This design was run with a modified .lib file in place of the original IHP SG13G2 PDK's. Gate delays, capacitances and power were changed (see the excerpt below), so these are not the results of the original IHP SG13G2. The PDK's .lef, .gds and wire RC files are unchanged.

File: src/rtl/mem_ctrl_pkg.sv
`default_nettype none
// ============================================================================
// Module      : mem_ctrl_pkg
// Description : Shared definitions for the unified memory controller: bus
//               widths and the controller state encoding.
// Revision    : 1.0 - initial release
// ============================================================================
package mem_ctrl_pkg;

    localparam int ADDR_W = 16;
    localparam int DATA_W = 16;

    typedef enum logic [1:0] {
        IDLE  = 2'd0,
        D_ACC = 2'd1,
        I_ACC = 2'd2,
        DONE  = 2'd3
    } state_t;

endpackage
`default_nettype wire

File: src/rtl/unified_mem_ctrl_if.sv
`default_nettype none
// ============================================================================
// Module      : unified_mem_ctrl_if
// Description : Bus bundle for the unified memory controller. Carries the CPU
//               request/response signals and the backing-memory strobe bus.
//               master : controller view (serves the CPU, drives the memory)
//               slave  : environment view (CPU + backing memory)
// Signals     : i_fetch, i_addr, re, we, d_addr, wrt_data  (CPU requests)
//               instr, rd_data, ready                      (CPU responses)
//               mem_addr, mem_wdata, mem_re, mem_we        (memory command)
//               mem_rdata, mem_valid                       (memory response)
// Revision    : 1.0 - initial release
// ============================================================================
interface unified_mem_ctrl_if;
    import mem_ctrl_pkg::*;

    logic              i_fetch;
    logic [ADDR_W-1:0] i_addr;
    logic              re;
    logic              we;
    logic [ADDR_W-1:0] d_addr;
    logic [DATA_W-1:0] wrt_data;
    logic [DATA_W-1:0] instr;
    logic [DATA_W-1:0] rd_data;
    logic              ready;

    logic [ADDR_W-1:0] mem_addr;
    logic [DATA_W-1:0] mem_wdata;
    logic              mem_re;
    logic              mem_we;
    logic [DATA_W-1:0] mem_rdata;
    logic              mem_valid;

    modport master (
        input  i_fetch, i_addr, re, we, d_addr, wrt_data,
        output instr, rd_data, ready,
        output mem_addr, mem_wdata, mem_re, mem_we,
        input  mem_rdata, mem_valid
    );

    modport slave (
        output i_fetch, i_addr, re, we, d_addr, wrt_data,
        input  instr, rd_data, ready,
        input  mem_addr, mem_wdata, mem_re, mem_we,
        output mem_rdata, mem_valid
    );

endinterface
`default_nettype wire

File: src/rtl/fetch_buf.sv
`default_nettype none
// ============================================================================
// Module      : fetch_buf
// Description : Single-entry instruction fetch buffer (tag, valid, data).
//               Reports a hit for lookup_addr; a matching write invalidates the
//               entry, and the hit output already reflects that invalidation
//               in the same cycle.
// Ports       : clk, rst_n               - clock, async active-low reset
//               lookup_addr              - address compared against the tag
//               load, load_addr/load_data - fill the entry
//               inval, inval_addr        - completed write for coherence
//               hit, data                - lookup result and stored word
// Revision    : 1.0 - initial release
// ============================================================================
module fetch_buf
    import mem_ctrl_pkg::*;
(
    input  logic              clk,
    input  logic              rst_n,
    input  logic [ADDR_W-1:0] lookup_addr,
    input  logic              load,
    input  logic [ADDR_W-1:0] load_addr,
    input  logic [DATA_W-1:0] load_data,
    input  logic              inval,
    input  logic [ADDR_W-1:0] inval_addr,
    output logic              hit,
    output logic [DATA_W-1:0] data
);

    logic              valid;
    logic [ADDR_W-1:0] tag;
    logic [DATA_W-1:0] data_q;
    logic              inval_match;

    assign inval_match = inval & valid & (inval_addr == tag);

    // Masking with inval_match lets the controller decide on a refetch in the
    // same cycle the write to the buffered address completes.
    assign hit  = valid & ~inval_match & (tag == lookup_addr);
    assign data = data_q;

    always_ff @(posedge clk or negedge rst_n) begin
        if (!rst_n) begin
            valid  <= 1'b0;
            tag    <= '0;
            data_q <= '0;
        end else if (load) begin
            valid  <= 1'b1;
            tag    <= load_addr;
            data_q <= load_data;
        end else if (inval_match) begin
            valid  <= 1'b0;
        end
    end

endmodule
`default_nettype wire

File: src/rtl/unified_mem_ctrl.sv
`default_nettype none
// ============================================================================
// Module      : unified_mem_ctrl
// Description : Arbitrates CPU data accesses and instruction fetches onto one
//               backing memory. Data access goes first, then an instruction
//               fetch on a buffer miss, then a one-cycle DONE with ready high.
//               Pure buffer hits complete in IDLE with no added cycles.
// Ports       : clk   - rising-edge clock
//               rst_n - asynchronous active-low reset
//               bus   - CPU request/response and backing-memory bus
// Revision    : 1.0 - initial release
// ============================================================================
module unified_mem_ctrl
    import mem_ctrl_pkg::*;
(
    input  logic               clk,
    input  logic               rst_n,
    unified_mem_ctrl_if.master bus
);

    state_t            state;
    state_t            state_nxt;

    logic              hit;
    logic [DATA_W-1:0] buf_data;
    logic              data_req;
    logic              fetch_miss;
    logic              wr_done;
    logic              rd_done;
    logic              fill;

    logic [DATA_W-1:0] instr_q;
    logic [DATA_W-1:0] rd_q;

    logic              ready_c;
    logic              mem_re_c;
    logic              mem_we_c;
    logic [ADDR_W-1:0] mem_addr_c;
    logic [DATA_W-1:0] mem_wdata_c;

    assign data_req   = bus.re | bus.we;
    assign fetch_miss = bus.i_fetch & ~hit;
    // Write wins when re and we are both high, so a read completes only with we low.
    assign wr_done    = (state == D_ACC) & bus.we & bus.mem_valid;
    assign rd_done    = (state == D_ACC) & ~bus.we & bus.mem_valid;
    assign fill       = (state == I_ACC) & bus.mem_valid;

    fetch_buf u_fetch_buf (
        .clk         (clk),
        .rst_n       (rst_n),
        .lookup_addr (bus.i_addr),
        .load        (fill),
        .load_addr   (bus.i_addr),
        .load_data   (bus.mem_rdata),
        .inval       (wr_done),
        .inval_addr  (bus.d_addr),
        .hit         (hit),
        .data        (buf_data)
    );

    always_ff @(posedge clk or negedge rst_n) begin
        if (!rst_n) begin
            state <= IDLE;
        end else begin
            state <= state_nxt;
        end
    end

    // Strobes and address are decoded straight from state, so reset drops
    // them immediately and a late mem_valid finds the FSM in IDLE.
    always_comb begin
        state_nxt   = state;
        ready_c     = 1'b0;
        mem_re_c    = 1'b0;
        mem_we_c    = 1'b0;
        mem_addr_c  = '0;
        mem_wdata_c = '0;
        case (state)
            IDLE: begin
                ready_c = ~(data_req | fetch_miss);
                if (data_req) begin
                    state_nxt = D_ACC;
                end else if (fetch_miss) begin
                    state_nxt = I_ACC;
                end
            end
            D_ACC: begin
                mem_addr_c = bus.d_addr;
                if (bus.we) begin
                    mem_we_c    = 1'b1;
                    mem_wdata_c = bus.wrt_data;
                end else begin
                    mem_re_c    = 1'b1;
                end
                if (bus.mem_valid) begin
                    state_nxt = fetch_miss ? I_ACC : DONE;
                end
            end
            I_ACC: begin
                mem_addr_c = bus.i_addr;
                mem_re_c   = 1'b1;
                if (bus.mem_valid) begin
                    state_nxt = DONE;
                end
            end
            DONE: begin
                ready_c   = 1'b1;
                state_nxt = IDLE;
            end
            default: begin
                state_nxt = IDLE;
            end
        endcase
    end

    always_ff @(posedge clk or negedge rst_n) begin
        if (!rst_n) begin
            instr_q <= '0;
            rd_q    <= '0;
        end else begin
            if (rd_done) begin
                rd_q <= bus.mem_rdata;
            end
            if (fill) begin
                instr_q <= bus.mem_rdata;
            end else if ((state == IDLE) && bus.i_fetch && hit) begin
                // Keep the held value in step with hits served from the buffer.
                instr_q <= buf_data;
            end
        end
    end

    assign bus.instr     = (bus.i_fetch & hit) ? buf_data : instr_q;
    assign bus.rd_data   = rd_q;
    assign bus.ready     = ready_c;
    assign bus.mem_re    = mem_re_c;
    assign bus.mem_we    = mem_we_c;
    assign bus.mem_addr  = mem_addr_c;
    assign bus.mem_wdata = mem_wdata_c;

endmodule
`default_nettype wire

File: src/flat_wrapper.sv
// flat-port wrapper written by rule: the top's interface ports become plain ports
module unified_mem_ctrl_flat import mem_ctrl_pkg::*;
  (clk, rst_n, bus_i_fetch, bus_i_addr, bus_re, bus_we, bus_d_addr, bus_wrt_data, bus_instr, bus_rd_data, bus_ready, bus_mem_addr, bus_mem_wdata, bus_mem_re, bus_mem_we, bus_mem_rdata, bus_mem_valid);
  unified_mem_ctrl_if bus_i ();
  input  logic clk;
  input  logic rst_n;
  input wire logic [$bits(bus_i.i_fetch)-1:0] bus_i_fetch;
  input wire logic [$bits(bus_i.i_addr)-1:0] bus_i_addr;
  input wire logic [$bits(bus_i.re)-1:0] bus_re;
  input wire logic [$bits(bus_i.we)-1:0] bus_we;
  input wire logic [$bits(bus_i.d_addr)-1:0] bus_d_addr;
  input wire logic [$bits(bus_i.wrt_data)-1:0] bus_wrt_data;
  output wire logic [$bits(bus_i.instr)-1:0] bus_instr;
  output wire logic [$bits(bus_i.rd_data)-1:0] bus_rd_data;
  output wire logic [$bits(bus_i.ready)-1:0] bus_ready;
  output wire logic [$bits(bus_i.mem_addr)-1:0] bus_mem_addr;
  output wire logic [$bits(bus_i.mem_wdata)-1:0] bus_mem_wdata;
  output wire logic [$bits(bus_i.mem_re)-1:0] bus_mem_re;
  output wire logic [$bits(bus_i.mem_we)-1:0] bus_mem_we;
  input wire logic [$bits(bus_i.mem_rdata)-1:0] bus_mem_rdata;
  input wire logic [$bits(bus_i.mem_valid)-1:0] bus_mem_valid;
  assign bus_i.i_fetch = bus_i_fetch;
  assign bus_i.i_addr = bus_i_addr;
  assign bus_i.re = bus_re;
  assign bus_i.we = bus_we;
  assign bus_i.d_addr = bus_d_addr;
  assign bus_i.wrt_data = bus_wrt_data;
  assign bus_instr = bus_i.instr;
  assign bus_rd_data = bus_i.rd_data;
  assign bus_ready = bus_i.ready;
  assign bus_mem_addr = bus_i.mem_addr;
  assign bus_mem_wdata = bus_i.mem_wdata;
  assign bus_mem_re = bus_i.mem_re;
  assign bus_mem_we = bus_i.mem_we;
  assign bus_i.mem_rdata = bus_mem_rdata;
  assign bus_i.mem_valid = bus_mem_valid;
  unified_mem_ctrl u_core (.clk(clk), .rst_n(rst_n), .bus(bus_i));
endmodule
File: config.mk
export PLATFORM = ihp-sg13g2
export DESIGN_NAME = unified_mem_ctrl_flat
export DESIGN_NICKNAME = d
export VERILOG_FILES = /design/src/rtl/mem_ctrl_pkg.sv /design/src/rtl/unified_mem_ctrl_if.sv /design/src/rtl/fetch_buf.sv /design/src/rtl/unified_mem_ctrl.sv /design/src/flat_wrapper.sv
export SDC_FILE = /design/constraint.sdc
export NUM_CORES = 1
export LEC_CHECK = 0
export BUFFER_PORTS_ARGS = -buffer_cell sg13g2_buf_2
export CAP_MARGIN = 20
export CORE_ASPECT_RATIO = 1.5
export CORE_UTILIZATION = 40
export CTS_CLUSTER_DIAMETER = 50
export DETAILED_ROUTE_END_ITERATION = 6
export GPL_TIMING_DRIVEN = 0
export LIB_FILES = /design/modified/sg13g2_stdcell_typ_1p20V_25C.lib
export PLACE_DENSITY = 0.65
export SETUP_SLACK_MARGIN = 0.3
export SYNTH_ARGS = -nofsm -noshare
export SYNTH_HDL_FRONTEND = slang
export SYNTH_SLANG_ARGS = --single-unit
File: constraint.sdc
create_clock -name clk -period 2.1 [get_ports clk]
set_input_delay 0.21 -clock clk [delete_from_list [all_inputs] [get_ports clk]]
set_output_delay 0.21 -clock clk [all_outputs]
set_load 0.05 [all_outputs]
File: ihp-sg13g2_excerpts/config.mk
# Excerpt of ihp-sg13g2/config.mk
# The design's config.mk overrides what is set with ?=.
export DONT_USE_CELLS += \
sg13g2_lgcp_1 \
sg13g2_sighold \
sg13g2_slgcp_1 \
sg13g2_dfrbp_2
export IO_PLACER_V ?= Metal2
export IO_PLACER_H ?= Metal3
export MIN_ROUTING_LAYER    ?= Metal2
export MAX_ROUTING_LAYER    ?= Metal5
File: ihp-sg13g2_excerpts/tech.lef
# Excerpt of ihp-sg13g2/lef/sg13g2_tech.lef
LAYER Metal2
  TYPE ROUTING ;
  DIRECTION VERTICAL ;
  PITCH 0.48 ;
  WIDTH 0.20 ;
END Metal2
LAYER Metal3
  TYPE ROUTING ;
  DIRECTION HORIZONTAL ;
  PITCH 0.42 ;
  WIDTH 0.20 ;
END Metal3
LAYER Metal4
  TYPE ROUTING ;
  DIRECTION VERTICAL ;
  PITCH 0.48 ;
  WIDTH 0.20 ;
END Metal4
LAYER Metal5
  TYPE ROUTING ;
  DIRECTION HORIZONTAL ;
  PITCH 0.42 ;
  WIDTH 0.20 ;
END Metal5
# Excerpt of ihp-sg13g2/lef/sg13g2_stdcell.lef
SITE CoreSite
  CLASS CORE ;
  SIZE 0.48 BY 3.78 ;
END CoreSite
File: ihp-sg13g2_excerpts/setRC.tcl
# Excerpt of ihp-sg13g2/setRC.tcl
# Resistance in kohm and capacitance in pF, per um of wire. Final timing uses extracted values instead.
set_layer_rc -layer Metal2 -resistance 2.53519E-03 -capacitance 1.69121E-04
set_layer_rc -layer Metal3 -resistance 1.54329E-03 -capacitance 1.82832E-04
set_layer_rc -layer Metal4 -resistance 6.31424E-04 -capacitance 1.66454E-04
set_layer_rc -layer Metal5 -resistance 6.84051E-04 -capacitance 8.57431E-05
set_wire_rc -signal -resistance 2.07259E-03 -capacitance 1.73072E-04
set_wire_rc -clock -resistance 2.48603E-03 -capacitance 1.44812E-04
File: ihp-sg13g2_excerpts/modified/cells.lib
/* modified .lib (not the original values) */
/* An excerpt, not the whole library; the values are the modified ones that the flow read. It holds,
   for a selection of cell families, the type with the most instances after synthesis of run 1. Some
   cells of the worst setup path after layout of run 1 are included. Some of that path's arcs have
   their delay table, with only the index points near the path's slews and loads. Where several
   tables fit an arc's edges, the slowest sets its delay; tables that set no delay on this path are
   left out. Further tables are examples, with their first few index points only. Other cells,
   attributes and tables are omitted. */
/* /design/modified/sg13g2_stdcell_typ_1p20V_25C.lib (modified) */
library (sg13g2_stdcell_typ_1p20V_25C) {
  delay_model : table_lookup;
  capacitive_load_unit (1,pf);
  leakage_power_unit : "1pW";
  time_unit : "1ns";
  voltage_unit : "1V";
  nom_voltage : 1.2;
  power_lut_template (POWER_7x7ds1) {
    variable_1 : input_transition_time;
    variable_2 : total_output_net_capacitance;
  }
  lu_table_template (TIMING_DELAY_7x7ds1) {
    variable_1 : input_net_transition;
    variable_2 : total_output_net_capacitance;
  }
  power_lut_template (passive_POWER_7x1ds1) {
    variable_1 : input_transition_time;
  }
  cell (sg13g2_a22oi_1) {
    area : 10.8486;
    cell_leakage_power : 55.546;
    pin (Y) {
      direction : "output";
      function : "!((A1*A2)+(B1*B2))";
      timing () {
        related_pin : "A1";
        timing_sense : negative_unate;
        timing_type : combinational;
        cell_rise (TIMING_DELAY_7x7ds1) {
          index_1 ("0.0186, 0.0966, 0.174");
          index_2 ("0.001, 0.0234");
          values ( \
            "0.0264969, 0.0909195", \
            "0.0401937, 0.107239", \
            "0.0483387, 0.120824" \
          );
        }
      }
      internal_power () {
        related_pin : "B2";
        rise_power (POWER_7x7ds1) {
          index_1 ("0.0186, 0.0966");
          index_2 ("0.001, 0.0234, 0.039");
          values ( \
            "0.00419729, 0.00459363, 0.00457449", \
            "0.00376776, 0.00422686, 0.00432486" \
          );
        }
      }
    }
    pin (A1) {
      direction : "input";
      capacitance : 0.00260703;
    }
    pin (A2) {
      direction : "input";
      capacitance : 0.00260038;
    }
    pin (B1) {
      direction : "input";
      capacitance : 0.00255181;
    }
    pin (B2) {
      direction : "input";
      capacitance : 0.00253293;
    }
  }
  cell (sg13g2_and2_1) {
    area : 9.072;
    cell_leakage_power : 52.2918;
    pin (X) {
      direction : "output";
      function : "(A*B)";
      timing () {
        related_pin : "B";
        timing_sense : positive_unate;
        timing_type : combinational;
        cell_rise (TIMING_DELAY_7x7ds1) {
          index_1 ("0.0966, 0.174");
          index_2 ("0.001, 0.0234");
          values ( \
            "0.0610692, 0.102848", \
            "0.073716, 0.116214" \
          );
        }
      }
    }
    pin (A) {
      direction : "input";
      capacitance : 0.00325448;
    }
    pin (B) {
      direction : "input";
      capacitance : 0.00324623;
    }
  }
  cell (sg13g2_buf_1) {
    area : 7.2576;
    cell_leakage_power : 54.0553;
    pin (X) {
      direction : "output";
      function : "A";
      timing () {
        related_pin : "A";
        timing_sense : positive_unate;
        timing_type : combinational;
        cell_rise (TIMING_DELAY_7x7ds1) {
          index_1 ("0.0186, 0.0966, 0.174");
          index_2 ("0.001, 0.0234, 0.039, 0.0648");
          values ( \
            "0.0318086, 0.0738016, 0.10169, 0.147724", \
            "0.0531036, 0.0955059, 0.12344, 0.169402", \
            "0.0664243, 0.109299, 0.13718, 0.183219" \
          );
        }
      }
    }
    pin (A) {
      direction : "input";
      capacitance : 0.00237656;
    }
  }
  cell (sg13g2_buf_2) {
    area : 9.072;
    pin (X) {
      direction : "output";
      function : "A";
      timing () {
        related_pin : "A";
        timing_sense : positive_unate;
        timing_type : combinational;
        cell_fall (TIMING_DELAY_7x7ds1) {
          index_1 ("0.0186, 0.0966, 0.174");
          index_2 ("0.0468, 0.078");
          values ( \
            "0.0784435, 0.100932", \
            "0.102495, 0.125038", \
            "0.11898, 0.141621" \
          );
        }
      }
    }
    pin (A) {
      direction : "input";
      capacitance : 0.00275022;
    }
  }
  cell (sg13g2_dfrbpq_1) {
    area : 48.9888;
    cell_leakage_power : 357.361;
    pin (Q) {
      direction : "output";
      function : "IQ";
      timing () {
        related_pin : "CLK";
        timing_sense : non_unate;
        timing_type : rising_edge;
        cell_rise (TIMING_DELAY_7x7ds1) {
          index_1 ("0.0186, 0.0966");
          index_2 ("0.001, 0.0234");
          values ( \
            "0.0984766, 0.13958", \
            "0.122146, 0.163612" \
          );
        }
      }
    }
    pin (CLK) {
      direction : "input";
      capacitance : 0.00357289;
      internal_power () {
        rise_power (passive_POWER_7x1ds1) {
          index_1 ("0.0186, 0.0966, 0.174");
          values ( \
            "0.020768, 0.0200417, 0.0200914" \
          );
        }
      }
    }
    pin (D) {
      direction : "input";
      capacitance : 0.00183131;
    }
    pin (RESET_B) {
      direction : "input";
      capacitance : 0.00656179;
    }
    ff (IQ,IQN) {
      clear : "RESET_B'";
      clocked_on : "CLK";
      next_state : "D";
    }
  }
  cell (sg13g2_inv_1) {
    area : 5.4432;
    cell_leakage_power : 24.5712;
    pin (Y) {
      direction : "output";
      function : "!(A)";
      timing () {
        related_pin : "A";
        timing_sense : negative_unate;
        timing_type : combinational;
        cell_rise (TIMING_DELAY_7x7ds1) {
          index_1 ("0.0186, 0.0966");
          index_2 ("0.001, 0.0234, 0.039");
          values ( \
            "0.0141896, 0.0585789, 0.0884145", \
            "0.027485, 0.0878915, 0.118916" \
          );
        }
      }
    }
    pin (A) {
      direction : "input";
      capacitance : 0.00237998;
    }
  }
  cell (sg13g2_mux2_1) {
    area : 18.144;
    cell_leakage_power : 169.974;
    pin (X) {
      direction : "output";
      function : "(!S*A0)+(S*A1)";
      timing () {
        related_pin : "S";
        timing_sense : negative_unate;
        timing_type : combinational;
        when : "(A0 * !A1)";
        cell_rise (TIMING_DELAY_7x7ds1) {
          index_1 ("0.0186, 0.0966");
          index_2 ("0.001, 0.0234");
          values ( \
            "0.0936052, 0.149691", \
            "0.120579, 0.176749" \
          );
        }
      }
      internal_power () {
        related_pin : "S";
        rise_power (POWER_7x7ds1) {
          index_1 ("0.0186, 0.0966, 0.174");
          index_2 ("0.001, 0.0234, 0.039");
          values ( \
            "0.0155213, 0.0161721, 0.0162191", \
            "0.0153651, 0.0159829, 0.0160828", \
            "0.0153117, 0.0158085, 0.0159138" \
          );
        }
      }
    }
    pin (A0) {
      direction : "input";
      capacitance : 0.00289177;
    }
    pin (A1) {
      direction : "input";
      capacitance : 0.00299999;
    }
    pin (S) {
      direction : "input";
      capacitance : 0.00525232;
    }
  }
  cell (sg13g2_nand3_1) {
    area : 9.072;
    cell_leakage_power : 40.105;
    pin (Y) {
      direction : "output";
      function : "!(A*B*C)";
    }
    pin (A) {
      direction : "input";
      capacitance : 0.0025342;
    }
    pin (B) {
      direction : "input";
      capacitance : 0.00264835;
    }
    pin (C) {
      direction : "input";
      capacitance : 0.00262167;
    }
  }
  cell (sg13g2_nand4_1) {
    area : 10.8864;
    pin (Y) {
      direction : "output";
      function : "!(A*B*C*D)";
      timing () {
        related_pin : "B";
        timing_sense : negative_unate;
        timing_type : combinational;
        cell_fall (TIMING_DELAY_7x7ds1) {
          index_1 ("0.0186, 0.0966");
          index_2 ("0.001, 0.0234");
          values ( \
            "0.0427339, 0.149519", \
            "0.0582627, 0.168735" \
          );
        }
      }
    }
    pin (A) {
      direction : "input";
      capacitance : 0.00252651;
    }
    pin (B) {
      direction : "input";
      capacitance : 0.0026491;
    }
    pin (C) {
      direction : "input";
      capacitance : 0.00266558;
    }
    pin (D) {
      direction : "input";
      capacitance : 0.00263942;
    }
  }
  cell (sg13g2_nor2b_1) {
    area : 9.072;
    cell_leakage_power : 98.9961;
    pin (Y) {
      direction : "output";
      function : "!(A+!B_N)";
    }
    pin (A) {
      direction : "input";
      capacitance : 0.00374205;
    }
    pin (B_N) {
      direction : "input";
      capacitance : 0.00290039;
    }
  }
  cell (sg13g2_nor2b_2) {
    area : 12.7008;
    pin (Y) {
      direction : "output";
      function : "!(A+!B_N)";
      timing () {
        related_pin : "B_N";
        timing_sense : positive_unate;
        timing_type : combinational;
        cell_rise (TIMING_DELAY_7x7ds1) {
          index_1 ("0.0186, 0.0966, 0.174");
          index_2 ("0.001, 0.0468, 0.078");
          values ( \
            "0.0439921, 0.11983, 0.170117", \
            "0.065287, 0.141191, 0.191638", \
            "0.0794248, 0.155773, 0.2062" \
          );
        }
      }
    }
    pin (A) {
      direction : "input";
      capacitance : 0.00725971;
    }
    pin (B_N) {
      direction : "input";
      capacitance : 0.003431;
    }
  }
  cell (sg13g2_o21ai_1) {
    area : 9.072;
    cell_leakage_power : 91.1808;
    pin (Y) {
      direction : "output";
      function : "!((A1+A2)*B1)";
      timing () {
        related_pin : "A1";
        timing_sense : negative_unate;
        timing_type : combinational;
        cell_rise (TIMING_DELAY_7x7ds1) {
          index_1 ("0.0186, 0.0966, 0.174");
          index_2 ("0.001, 0.0234, 0.039");
          values ( \
            "0.0407733, 0.136412, 0.2019", \
            "0.0581625, 0.15618, 0.22184", \
            "0.0694692, 0.173097, 0.238997" \
          );
        }
      }
    }
    pin (A1) {
      direction : "input";
      capacitance : 0.00330412;
    }
    pin (A2) {
      direction : "input";
      capacitance : 0.00327379;
    }
    pin (B1) {
      direction : "input";
      capacitance : 0.00314544;
    }
  }
  cell (sg13g2_or4_1) {
    area : 14.5152;
    cell_leakage_power : 98.0461;
    pin (X) {
      direction : "output";
      function : "(A+B+C+D)";
      timing () {
        related_pin : "A";
        timing_sense : positive_unate;
        timing_type : combinational;
        cell_rise (TIMING_DELAY_7x7ds1) {
          index_1 ("0.0186, 0.0966");
          index_2 ("0.001, 0.0234, 0.039");
          values ( \
            "0.0439075, 0.0891742, 0.117894", \
            "0.0719095, 0.117077, 0.145807" \
          );
        }
      }
    }
    pin (A) {
      direction : "input";
      capacitance : 0.002769;
    }
    pin (B) {
      direction : "input";
      capacitance : 0.00267195;
    }
    pin (C) {
      direction : "input";
      capacitance : 0.0026369;
    }
    pin (D) {
      direction : "input";
      capacitance : 0.00254905;
    }
  }
  cell (sg13g2_xor2_1) {
    area : 14.5152;
    cell_leakage_power : 70.2305;
    pin (X) {
      direction : "output";
      function : "(A^B)";
      timing () {
        related_pin : "A";
        timing_sense : non_unate;
        timing_type : combinational;
        cell_rise (TIMING_DELAY_7x7ds1) {
          index_1 ("0.0186, 0.0966, 0.174");
          index_2 ("0.001, 0.0234");
          values ( \
            "0.0405211, 0.13156", \
            "0.0602643, 0.154399", \
            "0.0723465, 0.173625" \
          );
        }
      }
    }
    pin (A) {
      direction : "input";
      capacitance : 0.00695178;
    }
    pin (B) {
      direction : "input";
      capacitance : 0.00621409;
    }
  }
}
The following results are with the modified .lib, not the original.
# --- After elaboration in Yosys (flattened, before gate mapping) ---
# Index checks and enable logic that the tools add are counted.
# W data, S select, Z words.
word_totals:
  ff_bits: 67
  inputBits: 70
  out_inout_bits: 67
classes:
  n_eq_ne: 8
  n_mux: 19
  bitwise: 17
  reduce_logical: 6
ops:
  columns: ["operator", "n"]
  rows:
  - ["$mux W16", 5]
  - ["$eq A16 B16 Y1", 2]
  - ["$pmux W16 S2", 1]
  - ["$and A1 B1 Y1", 11]
  - ["$mux W2", 4]
  - ["$pmux W2 S4", 1]
  - ["$mux W1", 6]
  - ["$eq A2 B2 Y1 const B", 2]
  - ["$ne A2 B2 Y1 const B", 2]
  - ["$not A1 Y1", 4]
  - ["$pmux W1 S2", 2]
  - ["$reduce_bool A2 Y1", 2]
  - ["$ne A3 B1 Y1 const B", 1]
  - ["$reduce_and A3 Y1", 1]
  - ["$eq A2 B1 Y1 const B", 1]
  - ["$logic_and A1 B1 Y1", 2]
  - ["$logic_not A2 Y1", 1]
  - ["$or A1 B1 Y1", 2]

# --- Longest topological paths before layout ---
# Gate-level depths: netlist of run 1.
logic_depth:
  ltp_word: 13
  ltp_mapped: 11
  mapped_depth_nobuf: 6

# --- By module ---
# A second synthesis of run 1 with hierarchy kept.
hier_totals:
  cells_unflattened: 310
  area_unflattened_um2: 6342.1
modules_own_cells:
  columns: ["mod", "n_inst", "cells_per_inst", "area_each_um2", "seq_area_each_um2"]
  rows:
  - ["unified_mem_ctrl", 1, 195, 3497.1, 1665.6]
  - ["fetch_buf", 1, 115, 2845.0, 1616.6]

# --- Worst setup path before layout of run 1 ---
# Ideal clock, no wire load.
synth_path:
  path_type: "input to output"
  startpoint: "input port bus_i_addr[8]"
  endpoint: "output port bus_instr[10]"
  arrival_ns: 0.994
  required_ns: 1.890
  setup_slack_ns: 0.896
  cell_stages: 8
  n_path_buf: 2
  cell_sequence: "xor2_1 nor4_1 and4_1 nand3_1 buf_1 nor2_2 buf_4 mux2_1"
synth_between:
  elab_chain_cells: 4
synth_lines:
  columns: ["element", "line_no", "text"]
  rows:
  - ["from (decl)", "flat_wrapper.sv:8", "input wire logic [$bits(bus_i.i_addr)-1:0] bus_i_addr;"]
  - ["$eq A16 B16 Y1", "fetch_buf.sv:39", "assign hit = valid & ~inval_match & (tag == lookup_addr);"]
  - ["$and A1 B1 Y1", "fetch_buf.sv:39", null]
  - ["$and A1 B1 Y1", "unified_mem_ctrl.sv:133", "assign bus.instr = (bus.i_fetch & hit) ? buf_data : instr_q;"]
  - ["$mux W16", "unified_mem_ctrl.sv:133", null]
  - ["to (decl)", "flat_wrapper.sv:13", "output wire logic [$bits(bus_i.instr)-1:0] bus_instr;"]
# Every way passes these cells.

# --- Worst setup path after layout of run 1 ---
layout_path:
  startpoint: "register u_core.state[0]"
  endpoint: "output port bus_instr[10]"
layout_between:
  elab_chain_cells: 10
layout_lines:
  columns: ["element", "line_no", "text"]
  rows:
  - ["from (decl)", "unified_mem_ctrl.sv:21", "state_t state;"]
  - ["from (signal assigned)", "unified_mem_ctrl.sv:65", "state <= state_nxt;"]
  - ["$eq A2 B1 Y1", "unified_mem_ctrl.sv:44", "assign wr_done = (state == D_ACC) & bus.we & bus.mem_valid;"]
  - ["$and A1 B1 Y1 (2 in a row)", "unified_mem_ctrl.sv:44", null]
  - ["$and A1 B1 Y1 (2 in a row)", "fetch_buf.sv:35", "assign inval_match = inval & valid & (inval_addr == tag);"]
  - ["$not A1 Y1", "fetch_buf.sv:39", null]
  - ["$and A1 B1 Y1 (2 in a row)", "fetch_buf.sv:39", null]
  - ["$and A1 B1 Y1", "unified_mem_ctrl.sv:133", null]
  - ["$mux W16", "unified_mem_ctrl.sv:133", null]
# Every way passes these cells.

# --- Use of the excerpt's cells after synthesis of run 1 ---
synth_cell_usage:
  columns: ["lib_cell", "n", "area_um2"]
  rows:
  - ["dfrbpq_1", 67, 3282.2]
  - ["mux2_1", 48, 870.9]
  - ["o21ai_1", 34, 308.4]
  - ["inv_1", 34, 185.1]
  - ["nand3_1", 33, 299.4]
  - ["a22oi_1", 32, 347.2]
  - ["buf_1", 28, 203.2]
  - ["and2_1", 21, 190.5]
  - ["xor2_1", 20, 290.3]
  - ["nor2b_1", 17, 154.2]
  - ["nand4_1", 4, 43.5]
  - ["or4_1", 1, 14.5]
  - ["nor2b_2", 1, 12.7]
  - ["other types (15)", 75, 791.1]
  - ["all cells", 415, 6993.3]

# --- Cell delays on the worst setup path of the routed design of run 1 ---
# With extracted wires. A load is pins plus wire; the timer also models wire resistance, so a delay can differ from the table's value at that load.
layout_path_start:
  path_type: "register to output"
  launch_clk_at_ns: 0.1867
layout_path_arcs:
  columns: ["lib_cell", "arc", "edges", "input_wire_delay_ns", "in_slew_ns", "fanout", "load_pF", "cell_delay_ns", "t_out_ns"]
  rows:
  - ["dfrbpq_1", "CLK to Q", "rise to rise", 0.0000, 0.0164, 1, 0.0102, 0.1147, 0.3014]
  - ["buf_8", "A to X", "rise to rise", 0.0001, 0.0321, 6, 0.0261, 0.0462, 0.3476]
  - ["nor2b_2", "B_N to Y", "rise to rise", 0.0001, 0.0169, 1, 0.0047, 0.0496, 0.3974]
  - ["buf_4", "A to X", "rise to rise", 0.0000, 0.0216, 3, 0.0149, 0.0536, 0.4510]
  - ["buf_1", "A to X", "rise to rise", 0.0001, 0.0203, 8, 0.0498, 0.1209, 0.5721]
  - ["and2_1", "B to X", "rise to rise", 0.0009, 0.1328, 1, 0.0096, 0.0831, 0.6561]
  - ["buf_8", "A to X", "rise to rise", 0.0001, 0.0314, 2, 0.0096, 0.0418, 0.6980]
  - ["buf_1", "A to X", "rise to rise", 0.0001, 0.0122, 8, 0.0340, 0.0907, 0.7889]
  - ["nand4_1", "B to Y", "rise to fall", 0.0001, 0.0922, 1, 0.0050, 0.0770, 0.8660]
  - ["buf_4", "A to X", "fall to fall", 0.0000, 0.0576, 2, 0.0202, 0.0604, 0.9264]
  - ["nor4_2", "D to Y", "fall to rise", 0.0006, 0.0196, 2, 0.0186, 0.0945, 1.0214]
  - ["nor2_2", "A to Y", "rise to fall", 0.0005, 0.1179, 7, 0.0501, 0.0766, 1.0985]
  - ["buf_4", "A to X", "fall to fall", 0.0002, 0.0568, 3, 0.0231, 0.0614, 1.1601]
  - ["buf_2", "A to X", "fall to fall", 0.0002, 0.0208, 8, 0.0665, 0.0919, 1.2522]
  - ["mux2_1", "S to X", "fall to rise", 0.0024, 0.0708, 1, 0.0084, 0.1303, 1.3849]
  - ["buf_2", "A to X", "rise to rise", 0.0001, 0.0408, 1, 0.0531, 0.0929, 1.4779]
layout_path_end:
  arrival_ns: 1.4788
  required_ns: 1.8900
  setup_slack_ns: 0.4112

The following results are with the modified .lib, not the original.
==> impl_metrics.py, run 1 <==
metrics = {
    "outcome": {
        "status": "complete, but fails checks",
        "violations": "fanout limit",
    },
    "drt": {
        "drt_iter0_markers": 177,
        "drt-total-wl_um": 18600,
        "via_count": 3765,
        "viasPerCell": 6.07,
        "dr.pass1.iters": 4,
        "drc": 0,
        "routedWlPerCell_um": 30.0,
        "antenna_left": 0,
    },
    "worst_setup_path": {
        "cpMaxStageDelayCell": "mux2_1",
        "crit_top_cell": "buf_4",
        "cp_top_family": "buffers and inverters",
        "setup.worst_path.start_class": "flop",
        "worstPathArrival_ps": 1480,
        "end_kind": "output pin",
        "cp_num_buf_inv": 9,
        "crit_type": "flop to output pin",
        "required_ps": 1890,
        "slowest_delay_ps": 130,
        "path_max_fanout": 8,
        "crit_chain": "buf_8 -> nor2b_2 -> buf_4 -> buf_1 -> and2_1 -> buf_8 -> buf_1 -> nand4_1 -> buf_4 -> nor4_2 -> nor2_2 -> buf_4 -> buf_2 -> mux2_1 -> buf_2",
    },
    "timing": {
        "drv_fanout": 1,
        "rsz0062_at_grt": "no",
        "relSlewSlack_pct": 89.9,
        "fmax_mhz": 592,
        "worst_pin_slew_ps": 253,
        "fin_crit_sh_pct": 80.4,
        "skew_ps": 12.5,
        "drv_slew": 0,
        "finalHoldViolCount": 0,
        "finalSetupTns_ps": 0,
        "min_period_ps": 1690,
        "setup-violations-final": 0,
    },
    "floorplanning": {
        "rows": 42,
        "fp.dieW_um": 143,
        "tap_cells": 0,
        "core-area_um2": 17100,
        "start_util_pct": 41.0,
        "io_pins": 137,
        "die_h_um": 197,
        "dieArea_um2": 28200,
    },
    "cts": {
        "cts_tree": "done",
        "cts.sinks": 67,
        "clock_latency_ps": 190,
        "clock_tree.root_cell": "buf_8",
        "numCtsBuffers": 17,
        "clockBufferDepth": 2,
        "h-tree-depth": 4,
        "clkSlewWorstSetupHoldPaths_ps": 20,
    },
    "finish": {
        "fin_area_um2": 9460,
        "multiInputGateArea_um2": 3250,
        "final_common_cell": "buf_2",
        "area_growth_syn_to_layout_pct": 35.2,
        "fin_util_pct": 55.4,
        "seq_area_um2": 3280,
        "layout_common_cells": "136 x buf_2, 67 x dfrbpq_1, 66 x buf_1, 48 x mux2_1",
        "n_fill_cell": 960,
        "layout.nets": 679,
        "antenna_cells": 0,
        "drive_gt1_share_pct": 28.1,
        "final_cell_count_no_fill": 620,
    },
    "synth": {
        "syn-cell-area_um2": 6990,
        "yosysWarnings": 1,
        "syn_avg_cell_area_um2": 16.9,
        "ys_ff_latch": 67,
        "synth_cells": 415,
        "synth_nets": 485,
        "synth_cell_types": 28,
        "seq_area_frac_synth_pct": 46.9,
    },
    "placement": {
        "dpl-instance-area_um2": 8500,
        "placed_cells": 588,
        "dp.final_hpwl_um": 15100,
        "gp_congestion": 0.520,
        "io_buffers": 135,
    },
    "run": {
        "cap_viol_max_count": 0,
    },
    "hold_path": {
        "hold_class": "input port to flop",
    },
    "power": {
        "leakage_nw": 371,
        "p_per_area_nw_per_um2": 1220,
        "vdd_drop_max_mv": 9.77,
    },
    "global_routing": {
        "grt_overflow": 0,
        "grt_pass1_wl_um": 28000,
        "first_global_vias": 3927,
        "grt_max_degree": 17,
        "antenna_found_initial": 0,
        "grtUsageTotal_pct": 9.01,
    },
}
cell type report:
type	count	area share, %
clock buffer	30	9.92
sequential	67	34.7
timing repair buffer	175	16.1
multi-input combinational	282	34.3
inverter	34	1.96
buffer	32	2.95
where the power goes:
part,switching [mW],total (mW),internal (mW)
logic,1.76,3.54,1.78
registers,0.266,5.05,4.79
clock network,0.534,2.99,2.46
synthesized netlist by cell type, drive strengths merged:
cell type  count  area share (%)
a22oi         32             5.0
nor4           5            0.93
a21oi          1            0.13
nor3          17             2.2
a221oi         1            0.21
and4           1            0.21
buf           32             4.0
nand2         21             2.2
mux2          48              12
xnor2         12             2.5
o21ai         34             4.4
nand2b         3            0.39
inv           34             2.6
nor2b         18             2.4
a21o           4            0.73
nor2           5            0.57
nand4          4            0.62
xor2          20             4.2
or4            1            0.21
and2          21             2.7
and3           1            0.18
dfrbpq        67              47
nand3         33             4.3
through the flow:
stage	power (mW)	hold slack, ps	worst slack, ps
2_1_floorplan	7.44	164	896
3_3_place_gp	8.42	175	678
3_5_place_dp	8.60	182	358
4_1_cts	11.6	117	319
5_1_grt	11.9	118	311
6_report	11.6	134	411
timing repair:
item                                    4_1_cts  5_1_grt
cloned                                        0        0
endpoints found under the setup margin        8        8
gates resized for setup                       0        1
endpoints found under the hold margin         0        0
pin swaps                                     1        1
setup buffers                                 1        1
hold buffers                                  0        0
layer usage:
| layer | up-vias | routed length (um) | part of all wire (%) | global-route usage (%) |
|---|---|---|---|---|
| Metal1 | 1887 | - | - | - |
| Metal3 | 86 | 7420 | 40 | 12.4 |
| Metal4 | 0 | 634 | 3.4 | 0.412 |
| Metal2 | 1792 | 10600 | 57 | 24.4 |
| Metal5 | - | 0 | 0 | 0 |
worst min-delay path, cell delays in order:
cell and delay [ps]:
buf_2 40, nand2_1 20, o21ai_1 20
worst paths after layout:
| check | slack, ps | start | depth (start not counted) | to |
|---|---|---|---|---|
| worst max-delay path | 410 | u_core.state[0] | 15 | bus_instr[10] |
| worst min register to register | 180 | u_core.u_fetch_buf.data[15] | 2 | u_core.u_fetch_buf.data[15] |
| max in group asynchronous | 1430 | rst_n | 5 | u_core.bus.rd_data[13] |
| worst max register to register | 750 | u_core.state[0] | 15 | u_core.instr_q[5] |
| worst min-delay path | 130 | bus_mem_rdata[10] | 3 | u_core.u_fetch_buf.data[10] |
| min in group asynchronous | 340 | rst_n | 3 | u_core.u_fetch_buf.tag[7] |
cells by family (layout without fill, tap and decap cells):
logic type | count (synthesis) | in the layout | share of synthesized area, %
simple gates | 130 | 130 | 16.9
compound gates | 72 | 72 | 10.4
flops | 67 | 67 | 46.9
buf+inv | 66 | 271 | 6.64
mux | 48 | 48 | 12.5
xor+xnor | 32 | 32 | 6.64
state kept, by name, indices dropped and copies added, names as in the netlist:
register	cells
u_core.bus.rd_data	16
u_core.instr_q	16
u_core.state	2
u_core.u_fetch_buf.data	16
u_core.u_fetch_buf.tag	16
u_core.u_fetch_buf.valid	1
Note: power is estimated with default switching activity, not from simulation.
==> run 2, diff against run 1 <==
PLACE_DENSITY = 0.68   (was 0.65)
clock period = 1.5 ns   (was 2.1 ns; I/O delays follow)
The following results are with the modified .lib, not the original.
==> run 2 against run 1 <==
Against the previous run: the run still ends with fanout limit unresolved; worst hold slack lost 58 ps; core utilization is 3.4 points higher; clock power up 40%.
==> impl_metrics.py, run 2 (same netlist as run 1, synthesis figures left out) <==
metrics = {
    "power": {
        "p_sw_mw": 3.66,
        "p_total_mw": 16.9,
        "swShare_pct": 21.7,
        "vdd_drop_max_mv": 20.7,
        "pwr-share-clk_pct": 24.9,
        "comb_power_share_pct": 33.2,
        "leakage_nw": 356,
        "seqPwrFrac_pct": 42.0,
        "p_per_area_nw_per_um2": 1680,
        "p_int_mw": 13.2,
    },
    "global_routing": {
        "first_global_vias": 4033,
        "grt_overflow": 0,
        "grtUsageTotal_pct": 9.44,
        "grt_max_degree": 17,
        "grt_pass1_wl_um": 29200,
        "antenna_found_initial": 0,
    },
    "hold_path": {
        "hold_class": "input port to flop",
    },
    "floorplanning": {
        "die_h_um": 197,
        "fp.dieW_um": 143,
        "core-area_um2": 17100,
        "dieArea_um2": 28200,
        "start_util_pct": 41.0,
        "io_pins": 137,
        "rows": 42,
        "tap_cells": 0,
    },
    "placement": {
        "io_buffers": 135,
        "dp.final_hpwl_um": 15100,
        "gp_congestion": 0.490,
        "dpl-instance-area_um2": 8480,
    },
    "cts": {
        "h-tree-depth": 4,
        "clockBufferDepth": 2,
        "cts_hold_buf": 0,
        "clkSlewWorstSetupHoldPaths_ps": 20,
        "numCtsBuffers": 17,
        "clock_latency_ps": 180,
        "cts_tree": "done",
        "clock_tree.root_cell": "buf_8",
        "cts.sinks": 67,
    },
    "worst_setup_path": {
        "crit_chain": "buf_8 -> nor2b_2 -> buf_8 -> buf_16 -> and2_1 -> buf_8 -> nand4_1 -> buf_4 -> nor4_2 -> nor2_2 -> buf_8 -> buf_16 -> mux2_1 -> buf_8",
        "setup.worst_path.start_class": "flop",
        "crit_type": "flop to output pin",
        "worstPathArrival_ps": 1110,
        "required_ps": 1350,
        "slowest_delay_ps": 130,
        "path_max_fanout": 8,
        "cp_top_family": "buffers and inverters",
        "end_kind": "output pin",
        "cp_num_buf_inv": 8,
        "cpMaxStageDelayCell": "mux2_1",
        "crit_top_cell": "buf_8",
    },
    "timing": {
        "setup-violations-final": 0,
        "fmax_mhz": 796,
        "rsz0062_at_grt": "yes",
        "min_period_ps": 1260,
        "finalHoldViolCount": 0,
        "worst_pin_slew_ps": 193,
        "skew_ps": 5.26,
        "drv_fanout": 1,
        "relSlewSlack_pct": 92.3,
        "whs_ps": 76.3,
        "finalSetupTns_ps": 0,
        "fin_crit_sh_pct": 83.8,
        "drv_slew": 0,
    },
    "finish": {
        "area_growth_syn_to_layout_pct": 43.4,
        "drive_gt1_share_pct": 30.5,
        "layout_common_cells": "126 x buf_2, 67 x buf_1, 66 x dfrbpq_1, 47 x mux2_1",
        "fin_util_pct": 58.8,
        "seq_area_um2": 3280,
        "layout.nets": 696,
        "final_common_cell": "buf_2",
        "fin_area_um2": 10000,
        "n_fill_cell": 907,
        "multiInputGateArea_um2": 3260,
        "antenna_cells": 0,
    },
    "drt": {
        "drc": 0,
        "drt_iter0_markers": 262,
        "dr.pass1.iters": 4,
        "drt-total-wl_um": 19600,
        "routedWlPerCell_um": 30.8,
        "antenna_left": 0,
        "viasPerCell": 6.13,
        "via_count": 3902,
    },
    "outcome": {
        "violations": "fanout limit",
        "status": "complete, but fails checks",
    },
    "run": {
        "cap_viol_max_count": 0,
    },
}
==> run 2: cell type report <==
type / instances / share of cell area, %
inverters: 34 / 1.84
repair buffers: 192 / 20.4
plain buffers: 32 / 3.22
clock buffers: 30 / 9.35
multi-input cells: 282 / 32.5
flip-flops and latches: 67 / 32.7
==> run 2: per-stage QoR <==
stage | std cells | setup WS [ps]
floorplan | 415 | 380
global placement | 550 | 159
detailed placement | 586 | -70.8
CTS | 634 | 238
global route | 637 | 170
finish | 637 | 244
==> run 2: worst min-delay path, stage by stage <==
cell,delay [ps]
buf_2,40
nand2_1,20
o21ai_1,20
==> run 2: final timing paths <==
| kind | from | to | slack (ps) | cells past startpoint |
|---|---|---|---|---|
| min reg2reg | u_core.u_fetch_buf.valid | u_core.u_fetch_buf.valid | 190 | 1 |
| max | u_core.state[0] | bus_instr[5] | 240 | 14 |
| max reg2reg | u_core.state[0] | u_core.instr_q[7] | 380 | 19 |
| min in group asynchronous | rst_n | u_core.u_fetch_buf.data[6] | 220 | 2 |
| max in group asynchronous | rst_n | u_core.instr_q[14] | 870 | 4 |
| min | bus_mem_rdata[10] | u_core.u_fetch_buf.data[10] | 80 | 3 |
==> run 2: what timing repair did <==
action                                  CTS  global route
setup buffers                            18             3
gates resized for setup                  56            15
pin swaps                                 6             2
endpoints found under the setup margin   41            47
==> run 2: power groups by stage <==
stage | Clock (mW) | Combinational, mW | Sequential, mW
floorplan | 0 | 3.06 | 7.35
global placement | 0 | 4.71 | 7.06
detailed placement | 0 | 4.92 | 7.10
CTS | 4.22 | 5.59 | 7.08
global route | 4.28 | 5.89 | 7.15
finish | 4.20 | 5.60 | 7.09
==> run 2: layer usage <==
metal,wire length (um),global-route usage [%],up-vias
Metal5,6,0,-
Metal4,1030,0.665,2
Metal3,7960,13.3,168
Metal2,10600,24.9,1807
Metal1,-,-,1925
==> run 3, diff against run 2 <==
ABC_AREA = 1   (was not set)
PLACE_DENSITY = 0.67   (was 0.68)
clock period = 1.08 ns   (was 1.5 ns; I/O delays follow)
The following results are with the modified .lib, not the original.
==> run 3 against run 2 <==
Against the previous run: the flow finishes with violations (fanout limit, setup timing); clock skew is 3.6 ps higher; clock power grew 39%; power up 47%; wire length up 7.2%; clock-buffer cell count did not move; cell area grew 13%; sequential share of layout area is 3.8 points lower; worst setup slack got worse by 260 ps; register-to-register slack got worse by 330 ps; die area is 2.9% higher; highest routed layer unchanged.
==> impl_metrics.py, run 3 <==
metrics = {
    "placement": {
        "placed_cells": 725,
        "gp_congestion": 0.596,
        "io_buffers": 136,
        "dp.final_hpwl_um": 16200,
    },
    "drt": {
        "drt-total-wl_um": 21000,
        "antenna_left": 0,
        "via_count": 4460,
        "drt_iter0_markers": 303,
        "routedWlPerCell_um": 26.6,
        "drc": 0,
        "viasPerCell": 5.65,
        "dr.pass1.iters": 4,
    },
    "worst_setup_path": {
        "crit_type": "flop to output pin",
        "reg2reg_to": "u_core.instr_q[9]",
        "path_max_fanout": 8,
        "reg2regPathDepth": 21,
        "setup.worst_path.start_class": "flop",
        "end_kind": "output pin",
        "r2r_slack_ps": 50,
        "r2r-start": "u_core.state[0]",
        "required_ps": 970,
        "worstPathArrival_ps": 990,
    },
    "global_routing": {
        "grt_max_degree": 17,
        "use_metal2_pct": 26.9,
        "grt_busiest_layer": "Metal2",
        "first_global_vias": 4376,
        "metal4_usage_pct": 0.276,
        "antenna_found_initial": 0,
        "grt_pass1_wl_um": 31500,
        "grt_overflow": 0,
        "grtUsageTotal_pct": 9.87,
        "grtUsagemetal3_pct": 14.1,
    },
    "timing": {
        "finalHoldViolCount": 0,
        "min_period_ps": 1100,
        "setup-violations-final": 9,
        "rsz0062_at_grt": "yes",
        "drv_slew": 0,
        "relSlewSlack_pct": 91.9,
        "drv_fanout": 1,
        "skew_ps": 8.85,
        "fmax_mhz": 908,
        "setup_slack_ps": -20.8,
        "fin_crit_sh_pct": 102,
        "whs_ps": 33.2,
        "worst_pin_slew_ps": 203,
    },
    "power": {
        "p_per_area_nw_per_um2": 2180,
        "leakage_nw": 339,
        "p_total_mw": 24.8,
        "vdd_drop_max_mv": 43.4,
    },
    "finish": {
        "final_cell_count_no_fill": 789,
        "fin_util_pct": 64.0,
        "final_common_cell": "nand2_1",
        "n_fill_cell": 904,
        "layout_common_cells": "149 x nand2_1, 101 x buf_2, 64 x nand2_2, 63 x dfrbpq_1, 55 x inv_1",
        "area_growth_syn_to_layout_pct": 57.0,
        "drive_gt1_share_pct": 40.6,
        "layout.nets": 848,
        "antenna_cells": 0,
    },
    "hold_path": {
        "timing.hold.worst_path_depth": 3,
        "hold_class": "input port to flop",
        "hold_start": "bus_i_addr[1]",
        "whs_endpoint": "u_core.u_fetch_buf.tag[1]",
    },
    "floorplanning": {
        "core-area_um2": 17800,
        "die_h_um": 200,
        "tap_cells": 0,
        "rows": 43,
        "start_util_pct": 40.7,
        "dieArea_um2": 29000,
        "fp.dieW_um": 145,
        "io_pins": 137,
    },
    "cts": {
        "h-tree-depth": 4,
        "clockBufferDepth": 2,
        "clkSlewWorstSetupHoldPaths_ps": 20,
        "cts_tree": "done",
        "numCtsBuffers": 17,
        "clock_tree.root_cell": "buf_8",
        "cts.sinks": 67,
        "clock_latency_ps": 180,
    },
    "synth": {
        "yosysWarnings": 1,
        "yosys.area.top_type": "dfrbpq_1",
        "synthDominantCellAreaShare_pct": 45.3,
        "synth_cells": 558,
        "yosysMostFrequentCell": "nand2_1",
        "synth_cell_types": 28,
        "synthTopCellsByCount": "190 x nand2_1, 67 x dfrbpq_1, 59 x inv_1",
        "synth_area_leaders": "dfrbpq_1 45%, nand2_1 19%, o21ai_1 6.5%, inv_1 4.4%, nand3_1 3.5%",
        "syn-cell-area_um2": 7250,
        "seq_area_frac_synth_pct": 45.3,
        "ys_ff_latch": 67,
        "synth-main-ff-cell": "dfrbpq_1",
        "synth_nets": 628,
        "syn_avg_cell_area_um2": 13.0,
    },
    "run": {
        "cap_viol_max_count": 0,
    },
    "outcome": {
        "status": "complete, but fails checks",
        "violations": "fanout limit, setup timing",
    },
}
## run 3: changes by cell type in the layout (fill, tap and decap cells not counted), sizes merged, moves of 10 or more
cell   previous run  this run
a22oi            32         6
nor2              5        37
mux2             48         0
a21oi             1        23
nand2            21       213
nor3             17         6
and2             21         1
xnor2            12         2
o21ai            34        52
inv              34        61
xor2             20         1
## run 3: how the worst max path moves through the flow
stage	start	end	cells past startpoint
2_1_floorplan	u_core.state[0]	bus_instr[10]	13
3_3_place_gp	bus_i_addr[10]	bus_instr[11]	13
3_5_place_dp	u_core.state[0]	bus_instr[9]	16
4_1_cts	u_core.state[0]	bus_instr[14]	17
5_1_grt	u_core.state[0]	bus_instr[10]	17
6_report	u_core.state[0]	bus_instr[7]	17
## run 3: cell type report
type                            instances  area [um^2]  share of cell area, %
Buffer                                 23          370                   3.25
Multi-Input combinational cell        407         3630                   31.8
Sequential cell                        67         3290                   28.9
Inverter                               61          372                   3.27
Timing Repair Buffer                  201         2790                   24.5
Clock buffer                           30          938                   8.24
## run 3: critical path, stage by stage, from the launching register on
cell and delay, ps:
dfrbpq_2 120, inv_4 20, nor2_2 40, nand2_2 30, buf_8 50, buf_16 40
inv_8 10, nand4_1 50, nor3_1 50, nand3_1 80, buf_1 60, nand2_2 20
nor2b_2 20, buf_8 50, buf_16 50, nand2_2 20, nand2_2 40, buf_8 60
## run 3: cell families (layout without fill, tap and decap cells)
logic type,count (synthesis),count (layout),share of synthesized area [%]
buffers and inverters,84,315,7.99
xor gates and xnor gates,3,3,0.601
and+or+nand+nor,322,322,35.7
DFF,67,67,45.3
AOI/OAI and AO/OA,82,82,10.5
## run 3: stage by stage
step           setup TNS (ps)  instance area [um^2]  worst slack [ps]
3_5_place_dp             -497                  8810             -70.2
6_report                -84.2                 11400             -20.8
4_1_cts                  -230                 10800             -28.3
5_1_grt                 -1760                 11400             -92.6
3_3_place_gp                0                  8580               105
2_1_floorplan               0                  7350               291
## run 3: metal layers
metal,wire (um),up-vias
Metal4,976,4
Metal3,8640,147
Metal5,11,-
Metal1,-,2265
Metal2,11400,2044
## run 3: timing repair
action                                  CTS  global route
pin swaps                                18            13
gates resized for setup                 161            69
setup buffers                            19            14
endpoints found under the setup margin  112           107
hold buffers                              0             0
gates cloned                              0             0
## run 3: power by group
part / total (mW) / switching (mW) / internal, mW
Combinational: 9.11 / 4.01 / 5.11
Clock: 5.85 / 1.06 / 4.78
Sequential: 9.82 / 0.459 / 9.36
